The PDK used here is IHP SG13G2 with a modified .lib file: the timing, capacitance and power values were changed, while the .lef, .gds and wire RC files are unchanged. All results below are for the modified .lib, and differ from what the original PDK gives.

[config.mk]
export PLATFORM = ihp-sg13g2
export DESIGN_NAME = game_cmd_seq_flat
export DESIGN_NICKNAME = d
export VERILOG_FILES = /design/src/rtl/game_pkg.sv /design/src/rtl/game_cmd_seq_if.sv /design/src/rtl/game_cmd_fifo.sv /design/src/rtl/game_cmd_seq.sv /design/src/flat_wrapper.sv
export SDC_FILE = /design/constraint.sdc
export NUM_CORES = 1
export LEC_CHECK = 0
export BUFFER_PORTS_ARGS = -buffer_cell sg13g2_buf_2
export CAP_MARGIN = 15
export CORE_MARGIN = 20
export CORE_UTILIZATION = 45
export CTS_BUF_LIST = sg13g2_buf_8
export DETAILED_ROUTE_END_ITERATION = 10
export HOLD_SLACK_MARGIN = 0.05
export LIB_FILES = /design/modified/sg13g2_stdcell_typ_1p20V_25C.lib
export PLACE_DENSITY = 0.62
export SLEW_MARGIN = 0
export SYNTH_ARGS = -nofsm -noshare
export SYNTH_HDL_FRONTEND = slang
export SYNTH_SLANG_ARGS = --single-unit
[constraint.sdc]
create_clock -name clk -period 1.4 [get_ports clk]
set_clock_uncertainty 0.1 [all_clocks]
set_input_delay 0.28 -clock clk [delete_from_list [all_inputs] [get_ports clk]]
set_output_delay 0.28 -clock clk [all_outputs]
set_load 0.01 [all_outputs]
[src/rtl/game_pkg.sv]
// rtl/game_pkg.sv - shared types, defaults and helpers for the game command sequencer
//   ctrl_mode_e : count-mode codes driven on control
//   seq_state_e : sequencer FSM states
//   game_cmd_t  : one queued command {load, init, mode, len}
package game_pkg;

  localparam int unsigned DEF_FIFO_DEPTH = 4;
  localparam int unsigned DEF_RST_CYCLES = 2;

  typedef enum logic [1:0] {
    UP1 = 2'b00,
    UP2 = 2'b01,
    DN1 = 2'b10,
    DN2 = 2'b11
  } ctrl_mode_e;

  typedef enum logic [1:0] {
    IDLE,
    LOAD,
    RUN,
    RESTART
  } seq_state_e;

  typedef struct packed {
    logic       load;
    logic [3:0] init;
    ctrl_mode_e mode;
    logic [7:0] len;
  } game_cmd_t;

  // RUN counts down to zero, so it is loaded with cycles-1; len=0 behaves as len=1.
  function automatic logic [7:0] run_cycles_m1(input logic [7:0] len);
    return (len == 8'd0) ? 8'd0 : len - 8'd1;
  endfunction

  function automatic logic [7:0] sat_inc8(input logic [7:0] v);
    return (v == 8'hFF) ? v : v + 8'd1;
  endfunction

endpackage

[src/rtl/game_cmd_seq_if.sv]
// rtl/game_cmd_seq_if.sv - command push bus between a command source and the sequencer
//   cmd_valid/cmd_ready : push handshake
//   cmd_load/cmd_init/cmd_mode/cmd_len : command fields
interface game_cmd_seq_if;

  logic       cmd_valid;
  logic       cmd_ready;
  logic       cmd_load;
  logic [3:0] cmd_init;
  logic [1:0] cmd_mode;
  logic [7:0] cmd_len;

  modport master (
    output cmd_valid, cmd_load, cmd_init, cmd_mode, cmd_len,
    input  cmd_ready
  );

  modport slave (
    input  cmd_valid, cmd_load, cmd_init, cmd_mode, cmd_len,
    output cmd_ready
  );

endinterface

[src/rtl/game_cmd_fifo.sv]
// rtl/game_cmd_fifo.sv - synchronous command FIFO with registered full/empty
//   clk, reset : clock, synchronous active-high reset
//   push/wdata : write when push and not full
//   pop/rdata  : rdata is the head; advanced when pop and not empty
//   full/empty : registered occupancy flags
module game_cmd_fifo
  import game_pkg::*;
#(
  parameter int unsigned DEPTH = DEF_FIFO_DEPTH
) (
  input  logic      clk,
  input  logic      reset,
  input  logic      push,
  input  game_cmd_t wdata,
  input  logic      pop,
  output game_cmd_t rdata,
  output logic      full,
  output logic      empty
);

  localparam int unsigned AW = $clog2(DEPTH);
  localparam logic [AW:0] DEPTH_W = (AW+1)'(DEPTH);

  logic [AW-1:0] wr_ptr_q, wr_ptr_d;
  logic [AW-1:0] rd_ptr_q, rd_ptr_d;
  logic [AW:0]   count_q, count_d;
  logic          full_q, full_d;
  logic          empty_q, empty_d;
  logic          push_fire, pop_fire;
  game_cmd_t     mem_q [DEPTH];
  game_cmd_t     mem_d [DEPTH];

  always_comb begin
    push_fire = push && !full_q;
    pop_fire  = pop && !empty_q;
    mem_d     = mem_q;
    wr_ptr_d  = wr_ptr_q;
    rd_ptr_d  = rd_ptr_q;
    count_d   = count_q;
    if (push_fire) begin
      mem_d[wr_ptr_q] = wdata;
      wr_ptr_d        = wr_ptr_q + AW'(1);
    end
    if (pop_fire) begin
      rd_ptr_d = rd_ptr_q + AW'(1);
    end
    // Simultaneous push and pop leaves occupancy unchanged.
    case ({push_fire, pop_fire})
      2'b10:   count_d = count_q + (AW+1)'(1);
      2'b01:   count_d = count_q - (AW+1)'(1);
      default: count_d = count_q;
    endcase
    full_d  = (count_d == DEPTH_W);
    empty_d = (count_d == '0);
  end

  always_ff @(posedge clk) begin
    if (reset) begin
      wr_ptr_q <= '0;
      rd_ptr_q <= '0;
      count_q  <= '0;
      full_q   <= 1'b0;
      empty_q  <= 1'b1;
    end else begin
      wr_ptr_q <= wr_ptr_d;
      rd_ptr_q <= rd_ptr_d;
      count_q  <= count_d;
      full_q   <= full_d;
      empty_q  <= empty_d;
    end
  end

  // Storage needs no reset: the pointers alone define which entries are valid.
  always_ff @(posedge clk) begin
    mem_q <= mem_d;
  end

  assign rdata = mem_q[rd_ptr_q];
  assign full  = full_q;
  assign empty = empty_q;

endmodule

[src/rtl/game_cmd_seq.sv]
// rtl/game_cmd_seq.sv - queues commands and sequences load/mode/restart to a game counter
//   clk, reset   : clock, synchronous active-high reset
//   cmd          : command push bus (slave side)
//   GAMEOVER     : game-over flag from the game counter
//   INIT_c/INIT_l: load strobe and load value
//   control      : count-mode code
//   game_reset   : game counter reset pulse
//   busy         : sequencer active or commands queued
//   gameover_cnt : saturating count of game-over restarts
module game_cmd_seq
  import game_pkg::*;
#(
  parameter int unsigned FIFO_DEPTH = DEF_FIFO_DEPTH,
  parameter int unsigned RST_CYCLES = DEF_RST_CYCLES
) (
  input  logic          clk,
  input  logic          reset,
  game_cmd_seq_if.slave cmd,
  input  logic          GAMEOVER,
  output logic          INIT_c,
  output logic [3:0]    INIT_l,
  output logic [1:0]    control,
  output logic          game_reset,
  output logic          busy,
  output logic [7:0]    gameover_cnt
);

  localparam int unsigned   RCW      = (RST_CYCLES > 1) ? $clog2(RST_CYCLES) : 1;
  localparam logic [RCW-1:0] RST_LAST = RCW'(RST_CYCLES - 1);

  seq_state_e     state_q, state_d;
  ctrl_mode_e     cur_mode_q, cur_mode_d;
  logic [7:0]     run_cnt_q, run_cnt_d;
  logic [RCW-1:0] rst_cnt_q, rst_cnt_d;
  logic           init_c_q, init_c_d;
  logic [3:0]     init_l_q, init_l_d;
  ctrl_mode_e     control_q, control_d;
  logic           game_reset_q, game_reset_d;
  logic           busy_q, busy_d;
  logic [7:0]     go_cnt_q, go_cnt_d;

  game_cmd_t      fifo_wdata, fifo_head;
  logic           fifo_full, fifo_empty, fifo_pop;
  logic           push_fire, go_restart;

  always_comb begin
    fifo_wdata.load = cmd.cmd_load;
    fifo_wdata.init = cmd.cmd_init;
    fifo_wdata.mode = ctrl_mode_e'(cmd.cmd_mode);
    fifo_wdata.len  = cmd.cmd_len;
  end

  game_cmd_fifo #(
    .DEPTH (FIFO_DEPTH)
  ) u_fifo (
    .clk   (clk),
    .reset (reset),
    .push  (cmd.cmd_valid),
    .wdata (fifo_wdata),
    .pop   (fifo_pop),
    .rdata (fifo_head),
    .full  (fifo_full),
    .empty (fifo_empty)
  );

  assign cmd.cmd_ready = !fifo_full;
  assign push_fire     = cmd.cmd_valid && !fifo_full;

  always_comb begin
    state_d      = state_q;
    cur_mode_d   = cur_mode_q;
    run_cnt_d    = run_cnt_q;
    rst_cnt_d    = rst_cnt_q;
    init_c_d     = 1'b0;
    init_l_d     = init_l_q;
    control_d    = control_q;
    game_reset_d = 1'b0;
    go_cnt_d     = go_cnt_q;
    fifo_pop     = 1'b0;

    // Game-over wins over any pop/load/run step this cycle; RESTART ignores it.
    go_restart = GAMEOVER && (state_q != RESTART);

    if (go_restart) begin
      state_d      = RESTART;
      game_reset_d = 1'b1;
      rst_cnt_d    = RST_LAST;
      go_cnt_d     = sat_inc8(go_cnt_q);
    end else begin
      case (state_q)
        IDLE: begin
          if (!fifo_empty) begin
            fifo_pop   = 1'b1;
            cur_mode_d = fifo_head.mode;
            run_cnt_d  = run_cycles_m1(fifo_head.len);
            if (fifo_head.load) begin
              state_d  = LOAD;
              init_c_d = 1'b1;
              init_l_d = fifo_head.init;
            end else begin
              state_d   = RUN;
              control_d = fifo_head.mode;
            end
          end
        end
        LOAD: begin
          state_d   = RUN;
          control_d = cur_mode_q;
        end
        RUN: begin
          if (run_cnt_q == 8'd0) begin
            state_d = IDLE;
          end else begin
            run_cnt_d = run_cnt_q - 8'd1;
          end
        end
        RESTART: begin
          if (rst_cnt_q == '0) begin
            state_d = IDLE;
          end else begin
            game_reset_d = 1'b1;
            rst_cnt_d    = rst_cnt_q - RCW'(1);
          end
        end
        default: state_d = IDLE;
      endcase
    end

    // A pop always leaves IDLE, so next-cycle emptiness only matters without one.
    busy_d = (state_d != IDLE) || !fifo_empty || push_fire;
  end

  always_ff @(posedge clk) begin
    if (reset) begin
      state_q      <= IDLE;
      cur_mode_q   <= UP1;
      run_cnt_q    <= '0;
      rst_cnt_q    <= '0;
      init_c_q     <= 1'b0;
      init_l_q     <= '0;
      control_q    <= UP1;
      game_reset_q <= 1'b0;
      busy_q       <= 1'b0;
      go_cnt_q     <= '0;
    end else begin
      state_q      <= state_d;
      cur_mode_q   <= cur_mode_d;
      run_cnt_q    <= run_cnt_d;
      rst_cnt_q    <= rst_cnt_d;
      init_c_q     <= init_c_d;
      init_l_q     <= init_l_d;
      control_q    <= control_d;
      game_reset_q <= game_reset_d;
      busy_q       <= busy_d;
      go_cnt_q     <= go_cnt_d;
    end
  end

  assign INIT_c       = init_c_q;
  assign INIT_l       = init_l_q;
  assign control      = control_q;
  assign game_reset   = game_reset_q;
  assign busy         = busy_q;
  assign gameover_cnt = go_cnt_q;

endmodule

[src/flat_wrapper.sv]
// flat-port wrapper written by rule: the top's interface ports become plain ports
module game_cmd_seq_flat import game_pkg::*;
#(
  parameter int unsigned FIFO_DEPTH = DEF_FIFO_DEPTH,
  parameter int unsigned RST_CYCLES = DEF_RST_CYCLES
)
  (clk, reset, GAMEOVER, INIT_c, INIT_l, control, game_reset, busy, gameover_cnt, cmd_cmd_valid, cmd_cmd_load, cmd_cmd_init, cmd_cmd_mode, cmd_cmd_len, cmd_cmd_ready);
  game_cmd_seq_if cmd_i ();
  input  logic clk;
  input  logic reset;
  input  logic GAMEOVER;
  output logic INIT_c;
  output logic [3:0] INIT_l;
  output logic [1:0] control;
  output logic game_reset;
  output logic busy;
  output logic [7:0] gameover_cnt;
  input wire logic [$bits(cmd_i.cmd_valid)-1:0] cmd_cmd_valid;
  input wire logic [$bits(cmd_i.cmd_load)-1:0] cmd_cmd_load;
  input wire logic [$bits(cmd_i.cmd_init)-1:0] cmd_cmd_init;
  input wire logic [$bits(cmd_i.cmd_mode)-1:0] cmd_cmd_mode;
  input wire logic [$bits(cmd_i.cmd_len)-1:0] cmd_cmd_len;
  output wire logic [$bits(cmd_i.cmd_ready)-1:0] cmd_cmd_ready;
  assign cmd_i.cmd_valid = cmd_cmd_valid;
  assign cmd_i.cmd_load = cmd_cmd_load;
  assign cmd_i.cmd_init = cmd_cmd_init;
  assign cmd_i.cmd_mode = cmd_cmd_mode;
  assign cmd_i.cmd_len = cmd_cmd_len;
  assign cmd_cmd_ready = cmd_i.cmd_ready;
  game_cmd_seq #(.FIFO_DEPTH(FIFO_DEPTH), .RST_CYCLES(RST_CYCLES)) u_core (.clk(clk), .reset(reset), .cmd(cmd_i), .GAMEOVER(GAMEOVER), .INIT_c(INIT_c), .INIT_l(INIT_l), .control(control), .game_reset(game_reset), .busy(busy), .gameover_cnt(gameover_cnt));
endmodule
[ihp-sg13g2_excerpts/config.mk]
# From ihp-sg13g2/config.mk (excerpt)
# A value set with ?= is a default, which the design's own settings replace.
export DONT_USE_CELLS += \
sg13g2_lgcp_1 \
sg13g2_sighold \
sg13g2_slgcp_1 \
sg13g2_dfrbp_2
export CORE_MARGIN ?= 17.5
export PLACE_DENSITY ?= 0.65
export MIN_ROUTING_LAYER    ?= Metal2
export MAX_ROUTING_LAYER    ?= Metal5
[ihp-sg13g2_excerpts/tech.lef]
# From ihp-sg13g2/lef/sg13g2_tech.lef (excerpt)
LAYER Metal1
  TYPE ROUTING ;
  DIRECTION HORIZONTAL ;
  PITCH 0.42 ;
  WIDTH 0.16 ;
END Metal1
LAYER Metal2
  TYPE ROUTING ;
  DIRECTION VERTICAL ;
  PITCH 0.48 ;
  WIDTH 0.20 ;
END Metal2
LAYER Metal3
  TYPE ROUTING ;
  DIRECTION HORIZONTAL ;
  PITCH 0.42 ;
  WIDTH 0.20 ;
END Metal3
LAYER Metal4
  TYPE ROUTING ;
  DIRECTION VERTICAL ;
  PITCH 0.48 ;
  WIDTH 0.20 ;
END Metal4
LAYER Metal5
  TYPE ROUTING ;
  DIRECTION HORIZONTAL ;
  PITCH 0.42 ;
  WIDTH 0.20 ;
END Metal5
# From ihp-sg13g2/lef/sg13g2_stdcell.lef (excerpt)
SITE CoreSite
  CLASS CORE ;
  SIZE 0.48 BY 3.78 ;
END CoreSite
[ihp-sg13g2_excerpts/setRC.tcl]
# From ihp-sg13g2/setRC.tcl (excerpt)
# kohm/um and pF/um, for estimates until the routed wires are extracted.
set_layer_rc -layer Metal2 -resistance 2.53519E-03 -capacitance 1.69121E-04
set_layer_rc -layer Metal3 -resistance 1.54329E-03 -capacitance 1.82832E-04
set_layer_rc -layer Metal4 -resistance 6.31424E-04 -capacitance 1.66454E-04
set_layer_rc -layer Metal5 -resistance 6.84051E-04 -capacitance 8.57431E-05
set_wire_rc -signal -resistance 2.07259E-03 -capacitance 1.73072E-04
set_wire_rc -clock -resistance 2.48603E-03 -capacitance 1.44812E-04
[ihp-sg13g2_excerpts/modified/cells.lib]
/* Modified .lib (not the original IHP SG13G2 values) */
/* An excerpt, not the whole library; the values are the modified ones that the flow read. Cells:
   for some kinds of gate, the type with the most instances after synthesis (run 1). Some cells of
   the worst setup path after layout (run 1) are included. Delay tables are given for some arcs of
   that path, cut to the rows and columns near its slews and loads. Where several tables fit an
   arc's edges, the slowest sets its delay; tables that set no delay on this path are left out. The
   other tables are samples, cut to their first index points. Other cells, attributes and tables are
   omitted. */
/* /design/modified/sg13g2_stdcell_typ_1p20V_25C.lib (modified) */
library (sg13g2_stdcell_typ_1p20V_25C) {
  delay_model : table_lookup;
  capacitive_load_unit (1,pf);
  leakage_power_unit : "1pW";
  time_unit : "1ns";
  voltage_unit : "1V";
  nom_voltage : 1.2;
  power_lut_template (POWER_7x7ds1) {
    variable_1 : input_transition_time;
    variable_2 : total_output_net_capacitance;
  }
  lu_table_template (TIMING_DELAY_7x7ds1) {
    variable_1 : input_net_transition;
    variable_2 : total_output_net_capacitance;
  }
  power_lut_template (passive_POWER_7x1ds1) {
    variable_1 : input_transition_time;
  }
  cell (sg13g2_a21oi_1) {
    area : 9.072;
    cell_leakage_power : 137.372;
    pin (Y) {
      direction : "output";
      function : "!((A1*A2)+B1)";
      timing () {
        related_pin : "A1";
        timing_sense : negative_unate;
        timing_type : combinational;
        cell_fall (TIMING_DELAY_7x7ds1) {
          index_1 ("0.174, 0.3294");
          index_2 ("0.001, 0.0234");
          values ( \
            "0.0529884, 0.130074", \
            "0.0683963, 0.165769" \
          );
        }
      }
    }
    pin (A1) {
      direction : "input";
      capacitance : 0.00364684;
      rise_capacitance : 0.00361296;
      fall_capacitance : 0.00368072;
    }
    pin (A2) {
      direction : "input";
      capacitance : 0.00368988;
      rise_capacitance : 0.00374594;
      fall_capacitance : 0.00363382;
    }
    pin (B1) {
      direction : "input";
      capacitance : 0.00348273;
      rise_capacitance : 0.00356805;
      fall_capacitance : 0.00339743;
    }
  }
  cell (sg13g2_and2_1) {
    area : 9.072;
    cell_leakage_power : 249.074;
    pin (X) {
      direction : "output";
      function : "(A*B)";
      timing () {
        related_pin : "A";
        timing_sense : positive_unate;
        timing_type : combinational;
        cell_rise (TIMING_DELAY_7x7ds1) {
          index_1 ("0.0186, 0.0966");
          index_2 ("0.001, 0.0234, 0.039");
          values ( \
            "0.0590048, 0.120223, 0.159119", \
            "0.0876536, 0.149738, 0.188566" \
          );
        }
      }
    }
    pin (A) {
      direction : "input";
      capacitance : 0.00269511;
      rise_capacitance : 0.00269703;
      fall_capacitance : 0.00269318;
    }
    pin (B) {
      direction : "input";
      capacitance : 0.00268829;
      rise_capacitance : 0.00274487;
      fall_capacitance : 0.0026317;
    }
  }
  cell (sg13g2_buf_1) {
    area : 7.2576;
    pin (X) {
      direction : "output";
      function : "A";
      timing () {
        related_pin : "A";
        timing_sense : positive_unate;
        timing_type : combinational;
        cell_rise (TIMING_DELAY_7x7ds1) {
          index_1 ("0.174, 0.3294");
          index_2 ("0.001, 0.0234");
          values ( \
            "0.0913334, 0.150286", \
            "0.116959, 0.17838" \
          );
        }
      }
    }
    pin (A) {
      direction : "input";
      capacitance : 0.00235393;
      rise_capacitance : 0.00238444;
      fall_capacitance : 0.00232341;
    }
  }
  cell (sg13g2_buf_2) {
    area : 9.072;
    cell_leakage_power : 239.639;
    pin (X) {
      direction : "output";
      function : "A";
    }
    pin (A) {
      direction : "input";
      capacitance : 0.00272403;
      rise_capacitance : 0.00276952;
      fall_capacitance : 0.00267854;
    }
  }
  cell (sg13g2_dfrbpq_1) {
    area : 48.9888;
    cell_leakage_power : 530.937;
    pin (Q) {
      direction : "output";
      function : "IQ";
      timing () {
        related_pin : "CLK";
        timing_sense : non_unate;
        timing_type : rising_edge;
        cell_rise (TIMING_DELAY_7x7ds1) {
          index_1 ("0.0186, 0.0966, 0.174");
          index_2 ("0.0234, 0.039, 0.0648, 0.108");
          values ( \
            "0.168383, 0.201303, 0.255924, 0.346776", \
            "0.197374, 0.230382, 0.284731, 0.375643", \
            "0.21679, 0.24979, 0.304131, 0.395015" \
          );
        }
      }
    }
    pin (CLK) {
      direction : "input";
      capacitance : 0.00238192;
      rise_capacitance : 0.00255364;
      fall_capacitance : 0.00218159;
      internal_power () {
        rise_power (passive_POWER_7x1ds1) {
          index_1 ("0.0186, 0.0966");
          values ( \
            "0.0148027, 0.0142851" \
          );
        }
      }
    }
    pin (D) {
      direction : "input";
      capacitance : 0.00122087;
      rise_capacitance : 0.0012122;
      fall_capacitance : 0.00122956;
    }
    pin (RESET_B) {
      direction : "input";
      capacitance : 0.00437453;
      rise_capacitance : 0.00438307;
      fall_capacitance : 0.00436741;
    }
    ff (IQ,IQN) {
      clear : "RESET_B'";
      clocked_on : "CLK";
      next_state : "D";
    }
  }
  cell (sg13g2_inv_1) {
    area : 5.4432;
    cell_leakage_power : 79.384;
    pin (Y) {
      direction : "output";
      function : "!(A)";
      timing () {
        related_pin : "A";
        timing_sense : negative_unate;
        timing_type : combinational;
        cell_rise (TIMING_DELAY_7x7ds1) {
          index_1 ("0.0186, 0.0966, 0.174");
          index_2 ("0.001, 0.0234, 0.039");
          values ( \
            "0.0178913, 0.0738603, 0.111479", \
            "0.0346551, 0.11082, 0.149938", \
            "0.0430296, 0.140096, 0.183776" \
          );
        }
      }
    }
    pin (A) {
      direction : "input";
      capacitance : 0.00252336;
      rise_capacitance : 0.0025689;
      fall_capacitance : 0.00247782;
    }
  }
  cell (sg13g2_mux2_1) {
    area : 18.144;
    cell_leakage_power : 248.802;
    pin (X) {
      direction : "output";
      function : "(!S*A0)+(S*A1)";
      internal_power () {
        related_pin : "S";
        rise_power (POWER_7x7ds1) {
          index_1 ("0.0186, 0.0966, 0.174");
          index_2 ("0.001, 0.0234, 0.039");
          values ( \
            "0.0166105, 0.017307, 0.0173573", \
            "0.0164433, 0.0171045, 0.0172114", \
            "0.0163862, 0.0169179, 0.0170306" \
          );
        }
      }
    }
    pin (A0) {
      direction : "input";
      capacitance : 0.00319763;
      rise_capacitance : 0.00324646;
      fall_capacitance : 0.00314879;
    }
    pin (A1) {
      direction : "input";
      capacitance : 0.0033173;
      rise_capacitance : 0.00336594;
      fall_capacitance : 0.00326867;
    }
    pin (S) {
      direction : "input";
      capacitance : 0.00580786;
      rise_capacitance : 0.00586108;
      fall_capacitance : 0.00575463;
    }
  }
  cell (sg13g2_mux4_1) {
    area : 38.1024;
    pin (X) {
      direction : "output";
      function : "(A0*(!S0*!S1))+(A1*(S0*!S1))+(A2*(!S0*S1))+(A3*(S0*S1))";
      timing () {
        related_pin : "S0";
        timing_sense : negative_unate;
        timing_type : combinational;
        when : "(A2 * !A3 * S1)";
        cell_fall (TIMING_DELAY_7x7ds1) {
          index_1 ("0.0186, 0.0966, 0.174");
          index_2 ("0.001, 0.0234, 0.039");
          values ( \
            "0.122746, 0.173741, 0.199083", \
            "0.14769, 0.198596, 0.224006", \
            "0.163602, 0.214452, 0.239586" \
          );
        }
      }
    }
    pin (A0) {
      direction : "input";
      capacitance : 0.00319976;
      rise_capacitance : 0.00324976;
      fall_capacitance : 0.00314976;
    }
    pin (A1) {
      direction : "input";
      capacitance : 0.0031737;
      rise_capacitance : 0.00322063;
      fall_capacitance : 0.00312678;
    }
    pin (A2) {
      direction : "input";
      capacitance : 0.00319821;
      rise_capacitance : 0.00324622;
      fall_capacitance : 0.00315019;
    }
    pin (A3) {
      direction : "input";
      capacitance : 0.00326923;
      rise_capacitance : 0.0033159;
      fall_capacitance : 0.00322255;
    }
    pin (S0) {
      direction : "input";
      capacitance : 0.0094861;
      rise_capacitance : 0.0113053;
      fall_capacitance : 0.00766693;
    }
    pin (S1) {
      direction : "input";
      capacitance : 0.00577076;
      rise_capacitance : 0.00583429;
      fall_capacitance : 0.00570722;
    }
  }
  cell (sg13g2_nand2_1) {
    area : 7.2576;
    cell_leakage_power : 159.241;
    pin (Y) {
      direction : "output";
      function : "!(A*B)";
      timing () {
        related_pin : "A";
        timing_sense : negative_unate;
        timing_type : combinational;
        cell_rise (TIMING_DELAY_7x7ds1) {
          index_1 ("0.0186, 0.0966, 0.174");
          index_2 ("0.001, 0.0234");
          values ( \
            "0.0224908, 0.0859917", \
            "0.0432685, 0.128218", \
            "0.0536375, 0.161675" \
          );
        }
      }
    }
    pin (A) {
      direction : "input";
      capacitance : 0.00337654;
      rise_capacitance : 0.00342534;
      fall_capacitance : 0.00332774;
    }
    pin (B) {
      direction : "input";
      capacitance : 0.0034844;
      rise_capacitance : 0.00362236;
      fall_capacitance : 0.00334643;
    }
  }
  cell (sg13g2_nor2_1) {
    area : 7.2576;
    cell_leakage_power : 100.337;
    pin (Y) {
      direction : "output";
      function : "!(A+B)";
      internal_power () {
        related_pin : "B";
        rise_power (POWER_7x7ds1) {
          index_1 ("0.0186, 0.0966");
          index_2 ("0.001, 0.0234");
          values ( \
            "0.00341378, 0.00405229", \
            "0.00328629, 0.00366519" \
          );
        }
      }
    }
    pin (A) {
      direction : "input";
      capacitance : 0.00243254;
      rise_capacitance : 0.00240974;
      fall_capacitance : 0.00245534;
    }
    pin (B) {
      direction : "input";
      capacitance : 0.00233525;
      rise_capacitance : 0.00239422;
      fall_capacitance : 0.00227627;
    }
  }
  cell (sg13g2_nor3_1) {
    area : 9.072;
    pin (Y) {
      direction : "output";
      function : "!(A+B+C)";
      timing () {
        related_pin : "B";
        timing_sense : negative_unate;
        timing_type : combinational;
        cell_fall (TIMING_DELAY_7x7ds1) {
          index_1 ("0.0186, 0.0966");
          index_2 ("0.001, 0.0234, 0.039");
          values ( \
            "0.0246242, 0.0691296, 0.0991413", \
            "0.0499773, 0.111074, 0.1433" \
          );
        }
      }
    }
    pin (A) {
      direction : "input";
      capacitance : 0.00240878;
      rise_capacitance : 0.0023761;
      fall_capacitance : 0.00244146;
    }
    pin (B) {
      direction : "input";
      capacitance : 0.00241781;
      rise_capacitance : 0.00241012;
      fall_capacitance : 0.0024255;
    }
    pin (C) {
      direction : "input";
      capacitance : 0.00231901;
      rise_capacitance : 0.00238094;
      fall_capacitance : 0.00225707;
    }
  }
  cell (sg13g2_o21ai_1) {
    area : 9.072;
    cell_leakage_power : 230.485;
    pin (Y) {
      direction : "output";
      function : "!((A1+A2)*B1)";
      timing () {
        related_pin : "A1";
        timing_sense : negative_unate;
        timing_type : combinational;
        cell_rise (TIMING_DELAY_7x7ds1) {
          index_1 ("0.0186, 0.0966");
          index_2 ("0.001, 0.0234");
          values ( \
            "0.0421101, 0.140885", \
            "0.0600694, 0.1613" \
          );
        }
      }
    }
    pin (A1) {
      direction : "input";
      capacitance : 0.00357384;
      rise_capacitance : 0.00367203;
      fall_capacitance : 0.00347566;
    }
    pin (A2) {
      direction : "input";
      capacitance : 0.00354104;
      rise_capacitance : 0.00373919;
      fall_capacitance : 0.00334288;
    }
    pin (B1) {
      direction : "input";
      capacitance : 0.00340221;
      rise_capacitance : 0.0034976;
      fall_capacitance : 0.00330682;
    }
  }
  cell (sg13g2_or2_1) {
    area : 9.072;
    cell_leakage_power : 189.577;
    pin (X) {
      direction : "output";
      function : "(A+B)";
      timing () {
        related_pin : "A";
        timing_sense : positive_unate;
        timing_type : combinational;
        cell_rise (TIMING_DELAY_7x7ds1) {
          index_1 ("0.0186, 0.0966");
          index_2 ("0.001, 0.0234");
          values ( \
            "0.0467844, 0.101543", \
            "0.0776302, 0.132823" \
          );
        }
      }
    }
    pin (A) {
      direction : "input";
      capacitance : 0.0021725;
      rise_capacitance : 0.00216418;
      fall_capacitance : 0.00218081;
    }
    pin (B) {
      direction : "input";
      capacitance : 0.00202147;
      rise_capacitance : 0.00206708;
      fall_capacitance : 0.00197584;
    }
  }
  cell (sg13g2_tiehi) {
    area : 7.2576;
    cell_leakage_power : 106.261;
    pin (L_HI) {
      direction : "output";
      function : "1";
    }
  }
  cell (sg13g2_xnor2_1) {
    area : 14.5152;
    cell_leakage_power : 210.348;
    pin (Y) {
      direction : "output";
      function : "!(A^B)";
      timing () {
        related_pin : "A";
        timing_sense : non_unate;
        timing_type : combinational;
        cell_rise (TIMING_DELAY_7x7ds1) {
          index_1 ("0.0186, 0.0966");
          index_2 ("0.001, 0.0234");
          values ( \
            "0.0446048, 0.15286", \
            "0.067189, 0.179238" \
          );
        }
      }
    }
    pin (A) {
      direction : "input";
      capacitance : 0.00573423;
      rise_capacitance : 0.00576808;
      fall_capacitance : 0.00570037;
    }
    pin (B) {
      direction : "input";
      capacitance : 0.00519008;
      rise_capacitance : 0.0052118;
      fall_capacitance : 0.00516835;
    }
  }
}
Results with the modified .lib:
==> The excerpt's cells in the synthesized netlist (run 1) <==
{ "synth_cells_by_type": {"columns": ["lib_cell", "n", "total_area_um2"], "rows": [
  ["dfrbpq_1", 99, 4849.9],
  ["mux2_1", 63, 1143.1],
  ["nor2_1", 31, 225.0],
  ["nand2_1", 22, 159.7],
  ["a21oi_1", 21, 190.5],
  ["nor3_1", 19, 172.4],
  ["o21ai_1", 16, 145.2],
  ["mux4_1", 15, 571.5],
  ["xnor2_1", 13, 188.7],
  ["buf_2", 12, 108.9],
  ["inv_1", 11, 59.9],
  ["buf_1", 8, 58.1],
  ["and2_1", 7, 63.5],
  ["or2_1", 6, 54.4],
  ["tiehi", 1, 7.3],
  ["types not in the excerpt (18)", 72, 887.2],
  ["all cells", 416, 8885.0]
]} }

==> Cell delays on the worst setup path of the routed design (run 1) <==
Loads are pin plus wire capacitance. Wire resistance can move a delay away from a plain table lookup.
{ "layout_launch": {"path_kind": "reg2reg", "launch_clock_arrival_ns": 0.1958} }
{ "layout_path_arcs": {"columns": ["lib_cell", "arc", "edge_in_out", "input_wire_delay_ns", "input_transition_ns", "fanout", "load_pF", "cell_delay_ns"], "rows": [
  ["dfrbpq_1", "CLK to Q", "rise to rise", 0.0000, 0.0290, 7, 0.0615, 0.2522],
  ["buf_1", "A to X", "rise to rise", 0.0010, 0.1924, 1, 0.0132, 0.1267],
  ["mux4_1", "S0 to X", "rise to fall", 0.0001, 0.0577, 5, 0.0221, 0.1828],
  ["nor4_1", "A to Y", "fall to rise", 0.0004, 0.0639, 2, 0.0096, 0.2097],
  ["a21oi_1", "A1 to Y", "rise to fall", 0.0001, 0.1925, 3, 0.0126, 0.0959],
  ["a221oi_1", "B1 to Y", "fall to rise", 0.0001, 0.0706, 1, 0.0044, 0.0878],
  ["nor3_1", "B to Y", "rise to fall", 0.0000, 0.0754, 1, 0.0018, 0.0451]
]} }
{ "layout_capture": {"t_arrival_ns": 1.1978, "required_ns": 1.4057, "path_slack_ns": 0.2080} }

Results with the modified .lib:
==> results of run 1 <==
[stage by stage]
| step | instances | total power [mW] | worst slack (ns) |
|---|---|---|---|
| after floorplan | 514 | 8.18 | 0.311 |
| after global placement | 548 | 8.43 | 0.159 |
| after detailed placement | 548 | 8.46 | 0.150 |
| after CTS | 578 | 10.5 | 0.198 |
| after global routing | 578 | 10.8 | 0.128 |
| final | 578 | 10.5 | 0.208 |
[final timing paths]
path | endpoint
worst max-delay path | u_core.run_cnt_q[3]
worst min-delay path | u_core.gameover_cnt[7]
worst max register to register | u_core.run_cnt_q[3]
worst min register to register | u_core.gameover_cnt[7]
[flip-flops by register name, summed over array words and instances (netlist names), 2 cells and up]
name / count
u_core.cur_mode_q: 2
u_core.u_fifo.wr_ptr_q: 2
u_core.u_fifo.mem_q: 60
u_core.gameover_cnt: 8
u_core.u_fifo.count_q: 3
u_core.INIT_l: 4
u_core.u_fifo.rd_ptr_q: 2
u_core.run_cnt_q: 8
u_core.control: 2
u_core.state_q: 2
[power groups by stage]
stage | Combinational (mW) | Clock [mW] | Sequential (mW)
2_1_floorplan | 1.52 | 0 | 6.67
3_3_place_gp | 1.64 | 0 | 6.78
3_5_place_dp | 1.67 | 0 | 6.79
4_1_cts | 1.68 | 2.10 | 6.75
5_1_grt | 1.81 | 2.19 | 6.81
6_report | 1.68 | 2.05 | 6.74
[worst max-delay path, delay by kind of cell, from the launching register on]
| kind | cells | cell delay [ns] |
|---|---|---|
| simple gates | 2 | 0.26 |
| flops | 1 | 0.25 |
| compound gates | 2 | 0.19 |
| mux | 1 | 0.18 |
| buf+inv | 1 | 0.13 |
[final cells by class]
cell class,count,area share
Tie cell,99,0.0695
Sequential cell,99,0.469
Clock inverter,13,0.00685
Inverter,11,0.00579
Multi-Input combinational cell,274,0.348
Clock buffer,17,0.0388
Timing Repair Buffer,65,0.0613
[kinds of logic after synthesis]
logic type	count (synthesis)	share of synthesized area
other	1	0.000817
XOR/XNOR	15	0.0245
AND/OR/NAND/NOR	134	0.135
AO/OA/AOI/OAI	47	0.0529
buffers and inverters	42	0.0480
multiplexers	78	0.193
flip-flops	99	0.546
[per-layer routing]
| metal | vias to the layer above | global-route usage | share of wire |
|---|---|---|---|
| Metal5 | - | 0 | 0 |
| Metal4 | 0 | 0 | 0.013 |
| Metal3 | 34 | 0.0933 | 0.44 |
| Metal2 | 1398 | 0.144 | 0.55 |
| Metal1 | 1783 | - | - |
[cells in the final DEF (no fill, tap or decap), types with 14 or more instances in the layout]
cell / n
o21ai_1: 16
dfrbpq_1: 99
mux2_1: 63
buf_2: 41
buf_8: 21
a21oi_1: 21
nor3_1: 19
nor2_1: 31
nand3_1: 14
mux4_1: 15
inv_1: 24
nand2_1: 22
tiehi: 99
buf_1: 17
==> flow_metrics.py, run 1 <==
metrics = {
    "worst_hold_path": {
        "worstHoldStart": "u_core.gameover_cnt[7]",
        "hold_path.class": "reg2reg",
        "min_path_cells": 2,
    },
    "routing": {
        "metal3_wirelength_mm": 5.95,
        "ant_nets": 0,
        "drt-metal2-wl_mm": 7.46,
        "drt_iter0_markers": 85,
        "wl_metal4_um": 172,
        "routed_wl_mm": 13.6,
        "first_pass_iters": 4,
        "vias": 3215,
        "viasPerCell": 5.56,
        "drc_errors": 0,
        "wl_per_cell_um": 23.5,
    },
    "floorplan": {
        "die_x_um": 181,
        "die_area_mm2": 0.0326,
        "taps": 0,
        "core_mm2": 0.0191,
        "ios": 37,
        "chipHeight_um": 181,
        "start_util": 0.466,
        "num_rows": 36,
    },
    "yosys": {
        "synth_warnings": 1,
        "netlist_area_mm2": 0.00889,
        "synth_cells": 416,
        "yosysSeqAreaShare": 0.546,
        "syn_avg_cell_area_um2": 21.4,
        "synth.most_common_cell": "dfrbpq_1",
        "yosys_register_bits": 99,
        "ys_types": 33,
        "synth_flop_cell": "dfrbpq_1",
        "synth_top_area_cell": "dfrbpq_1",
        "yosysTopAreaCellShare": 0.546,
        "synth_area_leaders": "dfrbpq_1 55%, mux2_1 13%, mux4_1 6.4%",
        "synthTopCellsByCount": "99 x dfrbpq_1, 63 x mux2_1, 31 x nor2_1",
    },
    "outcome": {
        "status": "finished with violations",
        "violations": "max-fanout violations",
    },
    "clock_tree": {
        "cts_resized": 0,
        "cts_root_buf": "buf_8",
        "cts_sinks": 99,
        "clock_latency_ns": 0.20,
        "path_clk_slew_ns": 0.03,
        "clk_path_buf_depth": 2,
        "htree_levels": 4,
        "postCtsHoldBufs": 0,
        "postCtsSetupRepairBufs": 0,
        "cts_buffers": 17,
        "cts_tree": "done",
    },
    "layout": {
        "insertedDiodeCount": 0,
        "multi_input_area_mm2": 0.00360,
        "fin_nets": 586,
        "finish.utilization": 0.542,
        "fill_cells": 1025,
        "area_delta_synth_final_pct": 16.3,
        "design_area_mm2": 0.0103,
        "seq_area_mm2": 0.00485,
        "drive_above_1_share": 0.119,
    },
    "critical_path": {
        "cp_cell_sequence": "buf_1 > mux4_1 > nor4_1 > a21oi_1 > a221oi_1 > nor3_1",
        "reg2reg_from": "u_core.u_fifo.rd_ptr_q[0]",
        "start_kind": "flip-flop",
        "cp-startpoint": "u_core.u_fifo.rd_ptr_q[0]",
        "critPathKind": "reg2reg",
        "slowest_stage": "dfrbpq_1",
        "reg2reg_slack_ns": 0.21,
        "slowest_delay_ns": 0.25,
        "setup.worst_path.end_class": "flip-flop",
        "reg2regPathDepth": 6,
        "worstPathArrival_ns": 1.20,
        "critPathMaxFanout": 7,
        "worstPathRequired_ns": 1.41,
    },
    "pwr": {
        "switching_share": 0.144,
        "vdd_ir_drop_max_mv": 12.5,
        "internal-power_mw": 8.96,
        "power_frac_clock": 0.196,
        "powerDensity_mw_per_mm2": 1010,
        "seq_power_share": 0.644,
        "p_leak_nw": 1020,
        "pwr-share-comb": 0.160,
        "p_sw_mw": 1.50,
    },
    "sta": {
        "fin_crit_sh": 0.851,
        "maxSlewHeadroom": 0.888,
        "slew_viol_final": 0,
        "grt_setup_unrepaired": "no",
        "fin_setup_tns_ns": 0,
        "holdWs_ns": 0.118,
        "drv_fanout": 1,
        "setup_viol": 0,
        "fin_crit_ns": 1.19,
        "max_freq_ghz": 0.839,
        "worst_pin_slew_ns": 0.282,
        "hold_viol": 0,
    },
    "global_routing": {
        "grt_pass1_vias": 3368,
        "overflow": 0,
        "grt_max_degree": 17,
        "grt_pass1_wl_mm": 21.8,
        "grtUsageTotal": 0.0579,
        "antenna_found_initial": 0,
    },
    "place": {
        "place_hpwl_mm": 10.3,
        "io_buffers": 36,
        "gp_congestion": 0.492,
        "placed_area_mm2": 0.00986,
    },
    "run": {
        "max-cap-violations": 0,
    },
}
(Power assumes the default switching activity.)
==> inputs of run 2 (changes only) <==
==> constraint.sdc (replaced) <==
create_clock -name clk -period 1.4 [get_ports clk]
set_clock_uncertainty 0.1 [all_clocks]
set_input_delay 0.07 -clock clk [delete_from_list [all_inputs] [get_ports clk]]
set_output_delay 0.07 -clock clk [all_outputs]
set_load 0.01 [all_outputs]
Results with the modified .lib:
==> run 2 against run 1 <==
Net effect: the flow still finishes with violations (max-fanout violations); hold slack got worse by 0.037 ns; design area rose by 2.1%; global-route usage rose by 0.078 points; die area did not move; critical path depth did not move; largest cell class unchanged; via count rose by 3.6%; wire length rose by 1.1%; first-iteration DRC count rose by 40%.
==> flow_metrics.py, run 2 (synthesis gave the netlist of run 1 again) <==
metrics = {
    "outcome": {
        "status": "finished with violations",
        "violations": "max-fanout violations",
    },
    "worst_hold_path": {
        "whs_endpoint": "u_core.u_fifo.wr_ptr_q[1]",
        "hold_path.class": "in2reg",
        "worstHoldStart": "cmd_cmd_valid",
        "min_path_cells": 5,
    },
    "clock_tree": {
        "cts_resized": 0,
        "cts_tree": "done",
        "clock_latency_ns": 0.21,
        "clk_path_buf_depth": 2,
        "cts_root_buf": "buf_8",
        "postCtsSetupRepairBufs": 0,
        "htree_levels": 4,
        "path_clk_slew_ns": 0.03,
        "cts_sinks": 99,
        "cts_buffers": 17,
    },
    "pwr": {
        "pwr-share-comb": 0.163,
        "internal-power_mw": 8.98,
        "seq_power_share": 0.643,
        "powerDensity_mw_per_mm2": 992,
        "p_sw_mw": 1.48,
        "finalPower_mw": 10.5,
        "p_leak_nw": 998,
        "switching_share": 0.141,
        "power_frac_clock": 0.194,
        "vdd_ir_drop_max_mv": 10.6,
    },
    "floorplan": {
        "taps": 0,
        "die_area_mm2": 0.0326,
        "core_mm2": 0.0191,
        "ios": 37,
        "num_rows": 36,
        "start_util": 0.466,
        "die_x_um": 181,
        "chipHeight_um": 181,
    },
    "sta": {
        "fin_crit_ns": 1.18,
        "drv_fanout": 1,
        "maxSlewHeadroom": 0.880,
        "holdWs_ns": 0.0818,
        "fin_ws_ns": 0.220,
        "fin_setup_tns_ns": 0,
        "slew_viol_final": 0,
        "setup_viol": 0,
        "worst_pin_slew_ns": 0.302,
        "hold_viol": 0,
        "grt_setup_unrepaired": "no",
        "max_freq_ghz": 0.848,
        "fin_crit_sh": 0.843,
    },
    "layout": {
        "fin_nets": 602,
        "insertedDiodeCount": 0,
        "largest_reg_flops": 60,
        "top_register": "u_core.u_fifo.mem_q",
        "fill_cells": 1024,
        "finalNonFillerCells": 594,
        "design_area_mm2": 0.0105,
        "drive_above_1_share": 0.113,
        "layout_common_cells": "99 x dfrbpq_1, 99 x tiehi, 63 x mux2_1",
        "area_delta_synth_final_pct": 18.7,
        "finish.utilization": 0.553,
    },
    "place": {
        "dp.cells": 547,
        "io_buffers": 36,
        "post-place-ws_ns": 0.198,
        "place_hpwl_mm": 10.4,
        "placed_area_mm2": 0.00980,
        "gp_congestion": 0.492,
    },
    "routing": {
        "routed_wl_mm": 13.7,
        "viasPerCell": 5.61,
        "drc_errors": 0,
        "vias": 3331,
        "ant_nets": 0,
        "wl_metal4_um": 292,
        "first_pass_iters": 4,
        "drt_iter0_markers": 119,
        "wl_per_cell_um": 23.1,
        "metal3_wirelength_mm": 6.17,
        "drt-metal2-wl_mm": 7.27,
    },
    "global_routing": {
        "grt_pass1_vias": 3530,
        "grt_pass1_wl_mm": 22.5,
        "antenna_found_initial": 0,
        "grtUsageTotal": 0.0587,
        "grt_max_degree": 17,
        "overflow": 0,
    },
    "critical_path": {
        "reg2regPathDepth": 6,
        "worstPathArrival_ns": 1.19,
        "setup.worst_path.end_class": "flip-flop",
        "reg2reg_slack_ns": 0.22,
        "timing.rr.end": "u_core.run_cnt_q[0]",
        "worstPathRequired_ns": 1.41,
        "start_kind": "flip-flop",
        "reg2reg_from": "u_core.u_fifo.rd_ptr_q[1]",
        "critPathKind": "reg2reg",
        "critPathMaxFanout": 7,
    },
    "run": {
        "max-cap-violations": 0,
    },
}
==> run 2: cell count changes in the layout (fill, tap and decap cells not counted) <==
| cell | previous run | this run |
|---|---|---|
| dlygate4sd3_1 | 0 | 17 |
| buf_4 | 3 | 1 |
| buf_1 | 17 | 18 |
| buf_8 | 21 | 18 |
| buf_2 | 41 | 44 |
==> run 2: worst max-delay path by stage <==
| stage | cells past startpoint | slack [ns] | endpoint | from |
|---|---|---|---|---|
| detailed placement | 6 | 0.20 | u_core.run_cnt_q[0] | u_core.u_fifo.rd_ptr_q[1] |
| CTS | 6 | 0.19 | u_core.run_cnt_q[0] | u_core.u_fifo.rd_ptr_q[1] |
| global route | 6 | 0.14 | u_core.run_cnt_q[0] | u_core.u_fifo.rd_ptr_q[1] |
| global placement | 6 | 0.23 | u_core.run_cnt_q[0] | u_core.u_fifo.rd_ptr_q[1] |
| finish | 6 | 0.22 | u_core.run_cnt_q[0] | u_core.u_fifo.rd_ptr_q[1] |
| floorplan | 7 | 0.33 | u_core.run_cnt_q[5] | u_core.u_fifo.rd_ptr_q[0] |
==> run 2: power groups by stage <==
stage	combinational [mW]	clock, mW	sequential, mW
6_report	1.70	2.03	6.73
3_3_place_gp	1.63	0	6.77
4_1_cts	1.71	2.09	6.74
3_5_place_dp	1.66	0	6.78
2_1_floorplan	1.52	0	6.67
5_1_grt	1.82	2.18	6.80
==> run 2: worst max-delay path, cell delays in order, from the launching register on <==
cell and delay (ns):
dfrbpq_1 0.23, buf_1 0.19, mux4_1 0.15, nor4_1 0.17, a21oi_1 0.10, a221oi_1 0.11, nor3_1 0.05
==> run 2: layer usage <==
| layer | share of wire | global-route usage | up-vias |
|---|---|---|---|
| Metal1 | - | - | 1819 |
| Metal2 | 0.53 | 0.144 | 1463 |
| Metal3 | 0.45 | 0.0958 | 49 |
| Metal4 | 0.021 | 0.000274 | 0 |
| Metal5 | 0 | 0 | - |
==> run 2: final cells by class <==
cell class / instances / area (µm²) / share of cell area
flip-flops and latches: 99 / 4850 / 0.460
multi-input cells: 274 / 3600 / 0.341
repair buffers: 81 / 846 / 0.0802
tie cells: 99 / 719 / 0.0681
clock buffers: 17 / 401 / 0.0380
clock inverters: 13 / 70.8 / 0.00671
inverters: 11 / 59.9 / 0.00568
==> run 2: what timing repair did <==
action,in CTS,in global routing
hold endpoints to repair,66,0
hold buffers,17,0
setup endpoints to repair,0,0
==> inputs of run 3 (changes only) <==
--- a/config.mk
+++ b/config.mk
@@ -5,6 +5,7 @@
 export SDC_FILE = /design/constraint.sdc
 export NUM_CORES = 1
 export LEC_CHECK = 0
+export ABC_AREA = 1
 export BUFFER_PORTS_ARGS = -buffer_cell sg13g2_buf_2
 export CAP_MARGIN = 15
 export CORE_MARGIN = 20
==> constraint.sdc (replaced) <==
create_clock -name clk -period 1.15 [get_ports clk]
set_clock_uncertainty 0.1 [all_clocks]
set_input_delay 0.0575 -clock clk [delete_from_list [all_inputs] [get_ports clk]]
set_output_delay 0.0575 -clock clk [all_outputs]
set_load 0.01 [all_outputs]
Results with the modified .lib:
==> run 3 against run 2 <==
Net effect: critical path depth up 2; register-to-register slack worse by 0.18 ns; largest cell class unchanged; final cell count up 32%; design area up 3.7%; hold slack better by 0.027 ns; the run still ends with max-fanout violations unresolved; sequential share of layout area down 1.6 points; synthesized cell count up 36%; setup slack worse by 0.18 ns; total power up 19%; flip-flop and latch count unchanged; area after synthesis down 0.61%; non-clock buffer count up 37.
==> flow_metrics.py, run 3 <==
metrics = {
    "global_routing": {
        "antenna_found_initial": 0,
        "grtUsageTotal": 0.0635,
        "grt_max_degree": 17,
        "overflow": 0,
        "grt_pass1_vias": 4132,
        "grt_pass1_wl_mm": 24.1,
    },
    "pwr": {
        "powerDensity_mw_per_mm2": 1140,
        "p_leak_nw": 933,
        "finalPower_mw": 12.5,
        "vdd_ir_drop_max_mv": 14.9,
    },
    "yosys": {
        "synth_flop_cell": "dfrbpq_1",
        "synthTopCellsByCount": "134 x a21oi_1, 99 x dfrbpq_1, 95 x nor2_1",
        "netlist_area_mm2": 0.00883,
        "syn_avg_cell_area_um2": 15.6,
        "synth_warnings": 1,
        "ys_types": 31,
        "synth_top_area_cell": "dfrbpq_1",
        "synth.most_common_cell": "a21oi_1",
        "yosysSeqAreaShare": 0.549,
        "yosysTopAreaCellShare": 0.549,
        "synth_area_leaders": "dfrbpq_1 55%, a21oi_1 14%, nor2_1 7.8%",
        "yosys_register_bits": 99,
        "synth_cells": 566,
    },
    "layout": {
        "design_area_mm2": 0.0109,
        "layout_common_cells": "132 x a21oi_1, 99 x tiehi, 96 x dfrbpq_1",
        "area_delta_synth_final_pct": 23.9,
        "fill_cells": 1076,
        "largest_reg_flops": 60,
        "top_register": "u_core.u_fifo.mem_q",
        "insertedDiodeCount": 0,
        "seq_area_mm2": 0.00486,
        "finalNonFillerCells": 786,
        "finish.utilization": 0.576,
        "drive_above_1_share": 0.137,
        "fin_nets": 794,
        "final_common_cell": "a21oi_1",
        "multi_input_area_mm2": 0.00331,
    },
    "outcome": {
        "violations": "max-fanout violations",
        "status": "finished with violations",
    },
    "routing": {
        "wl_per_cell_um": 18.9,
        "drt_iter0_markers": 162,
        "ant_nets": 0,
        "routed_wl_mm": 14.9,
        "first_pass_iters": 4,
        "viasPerCell": 5.21,
        "vias": 4095,
        "drc_errors": 0,
    },
    "critical_path": {
        "setup.worst_path.end_class": "flip-flop",
        "worstPathArrival_ns": 1.12,
        "slowest_delay_ns": 0.17,
        "cp_common_cell": "nor3_2",
        "start_kind": "flip-flop",
        "cp_cell_sequence": "nand2_2 > nor3_2 > and2_2 > nand3_1 > o21ai_1 > nor3_2 > xnor2_1 > nor2_2",
        "critPathKind": "reg2reg",
        "critPathMaxFanout": 4,
        "reg2regPathDepth": 8,
        "worstPathRequired_ns": 1.16,
        "slowest_stage": "o21ai_1",
    },
    "worst_hold_path": {
        "hold_path.class": "reg2reg",
        "min_path_cells": 2,
    },
    "place": {
        "post-place-ws_ns": 0.0524,
        "dp.cells": 728,
        "placed_area_mm2": 0.0100,
        "place_hpwl_mm": 11.3,
        "io_buffers": 36,
        "gp_congestion": 0.500,
    },
    "floorplan": {
        "taps": 0,
        "die_area_mm2": 0.0324,
        "ios": 37,
        "start_util": 0.465,
        "num_rows": 36,
        "chipHeight_um": 180,
        "core_mm2": 0.0190,
        "die_x_um": 180,
    },
    "sta": {
        "grt_setup_unrepaired": "yes",
        "max_freq_ghz": 0.898,
        "holdWs_ns": 0.109,
        "fin_setup_tns_ns": 0,
        "fin_crit_sh": 0.968,
        "slew_viol_final": 0,
        "fin_crit_ns": 1.11,
        "worst_pin_slew_ns": 0.189,
        "setup_viol": 0,
        "hold_viol": 0,
        "maxSlewHeadroom": 0.925,
        "drv_fanout": 1,
        "fin_ws_ns": 0.0370,
    },
    "clock_tree": {
        "clock_latency_ns": 0.20,
        "path_clk_slew_ns": 0.03,
        "cts_sinks": 99,
        "clk_path_buf_depth": 2,
        "cts_buffers": 17,
        "cts_root_buf": "buf_8",
        "cts_tree": "done",
        "htree_levels": 4,
    },
    "run": {
        "max-cap-violations": 0,
    },
}
==> run 3: changes by cell type after synthesis, sizes merged, moves of 6 or more <==
cell,before,now
nand3,14,1
inv,11,72
nor2,31,102
or2,6,0
xnor2,13,7
nor4,12,1
mux4,15,0
o21ai,16,46
mux2,63,0
a21oi,22,136
nand2,23,31
==> run 3: timing repair <==
action | in CTS | in global routing
hold endpoints to repair | 77 | 0
gates resized for setup | 0 | 11
hold buffers | 18 | 0
setup buffers | 0 | 10
setup endpoints to repair | 0 | 34
==> run 3: kinds of logic (layout without fill, tap and decap cells) <==
group	count (synthesis)	in the layout	share of synthesized area
buffers and inverters	98	220	0.0777
and+or+nand+nor	170	170	0.160
other	1	99	0.000822
DFF	99	99	0.549
xor gates and xnor gates	8	8	0.0132
AOI/OAI and AO/OA	190	190	0.199
==> run 3: where the power goes <==
part	total, mW	switching, mW	internal [mW]
Combinational	1.97	0.937	1.04
Sequential	8.04	0.309	7.73
Clock	2.47	0.812	1.66
==> run 3: cell type report <==
type,instances,share of cell area
repair buffers,118,0.106
inverters,72,0.0390
clock inverters,13,0.00647
tie cells,99,0.0657
multi-input cells,368,0.302
flip-flops and latches,99,0.444
clock buffers,17,0.0367
==> run 3: worst max-delay path: cells and delay by family (launching register included) <==
family | cells | cell delay, ns
and+or+nand+nor | 6 | 0.52
DFF | 1 | 0.15
xor gates and xnor gates | 1 | 0.09
AOI/OAI and AO/OA | 1 | 0.17
==> run 3: final timing paths <==
| path | slack (ns) | from | endpoint |
|---|---|---|---|
| max | 0.04 | u_core.gameover_cnt[0] | u_core.gameover_cnt[3] |
| min | 0.11 | u_core.INIT_l[3] | u_core.INIT_l[3] |
| max reg2reg | 0.04 | u_core.gameover_cnt[0] | u_core.gameover_cnt[3] |
| min reg2reg | 0.11 | u_core.INIT_l[3] | u_core.INIT_l[3] |
==> run 3: per-layer routing <==
| layer | vias to the layer above | track usage | wire (µm) |
|---|---|---|---|
| Metal5 | - | 0 | 19 |
| Metal4 | 5 | 0 | 328 |
| Metal3 | 65 | 0.101 | 6620 |
| Metal2 | 1764 | 0.160 | 7900 |
| Metal1 | 2261 | - | - |
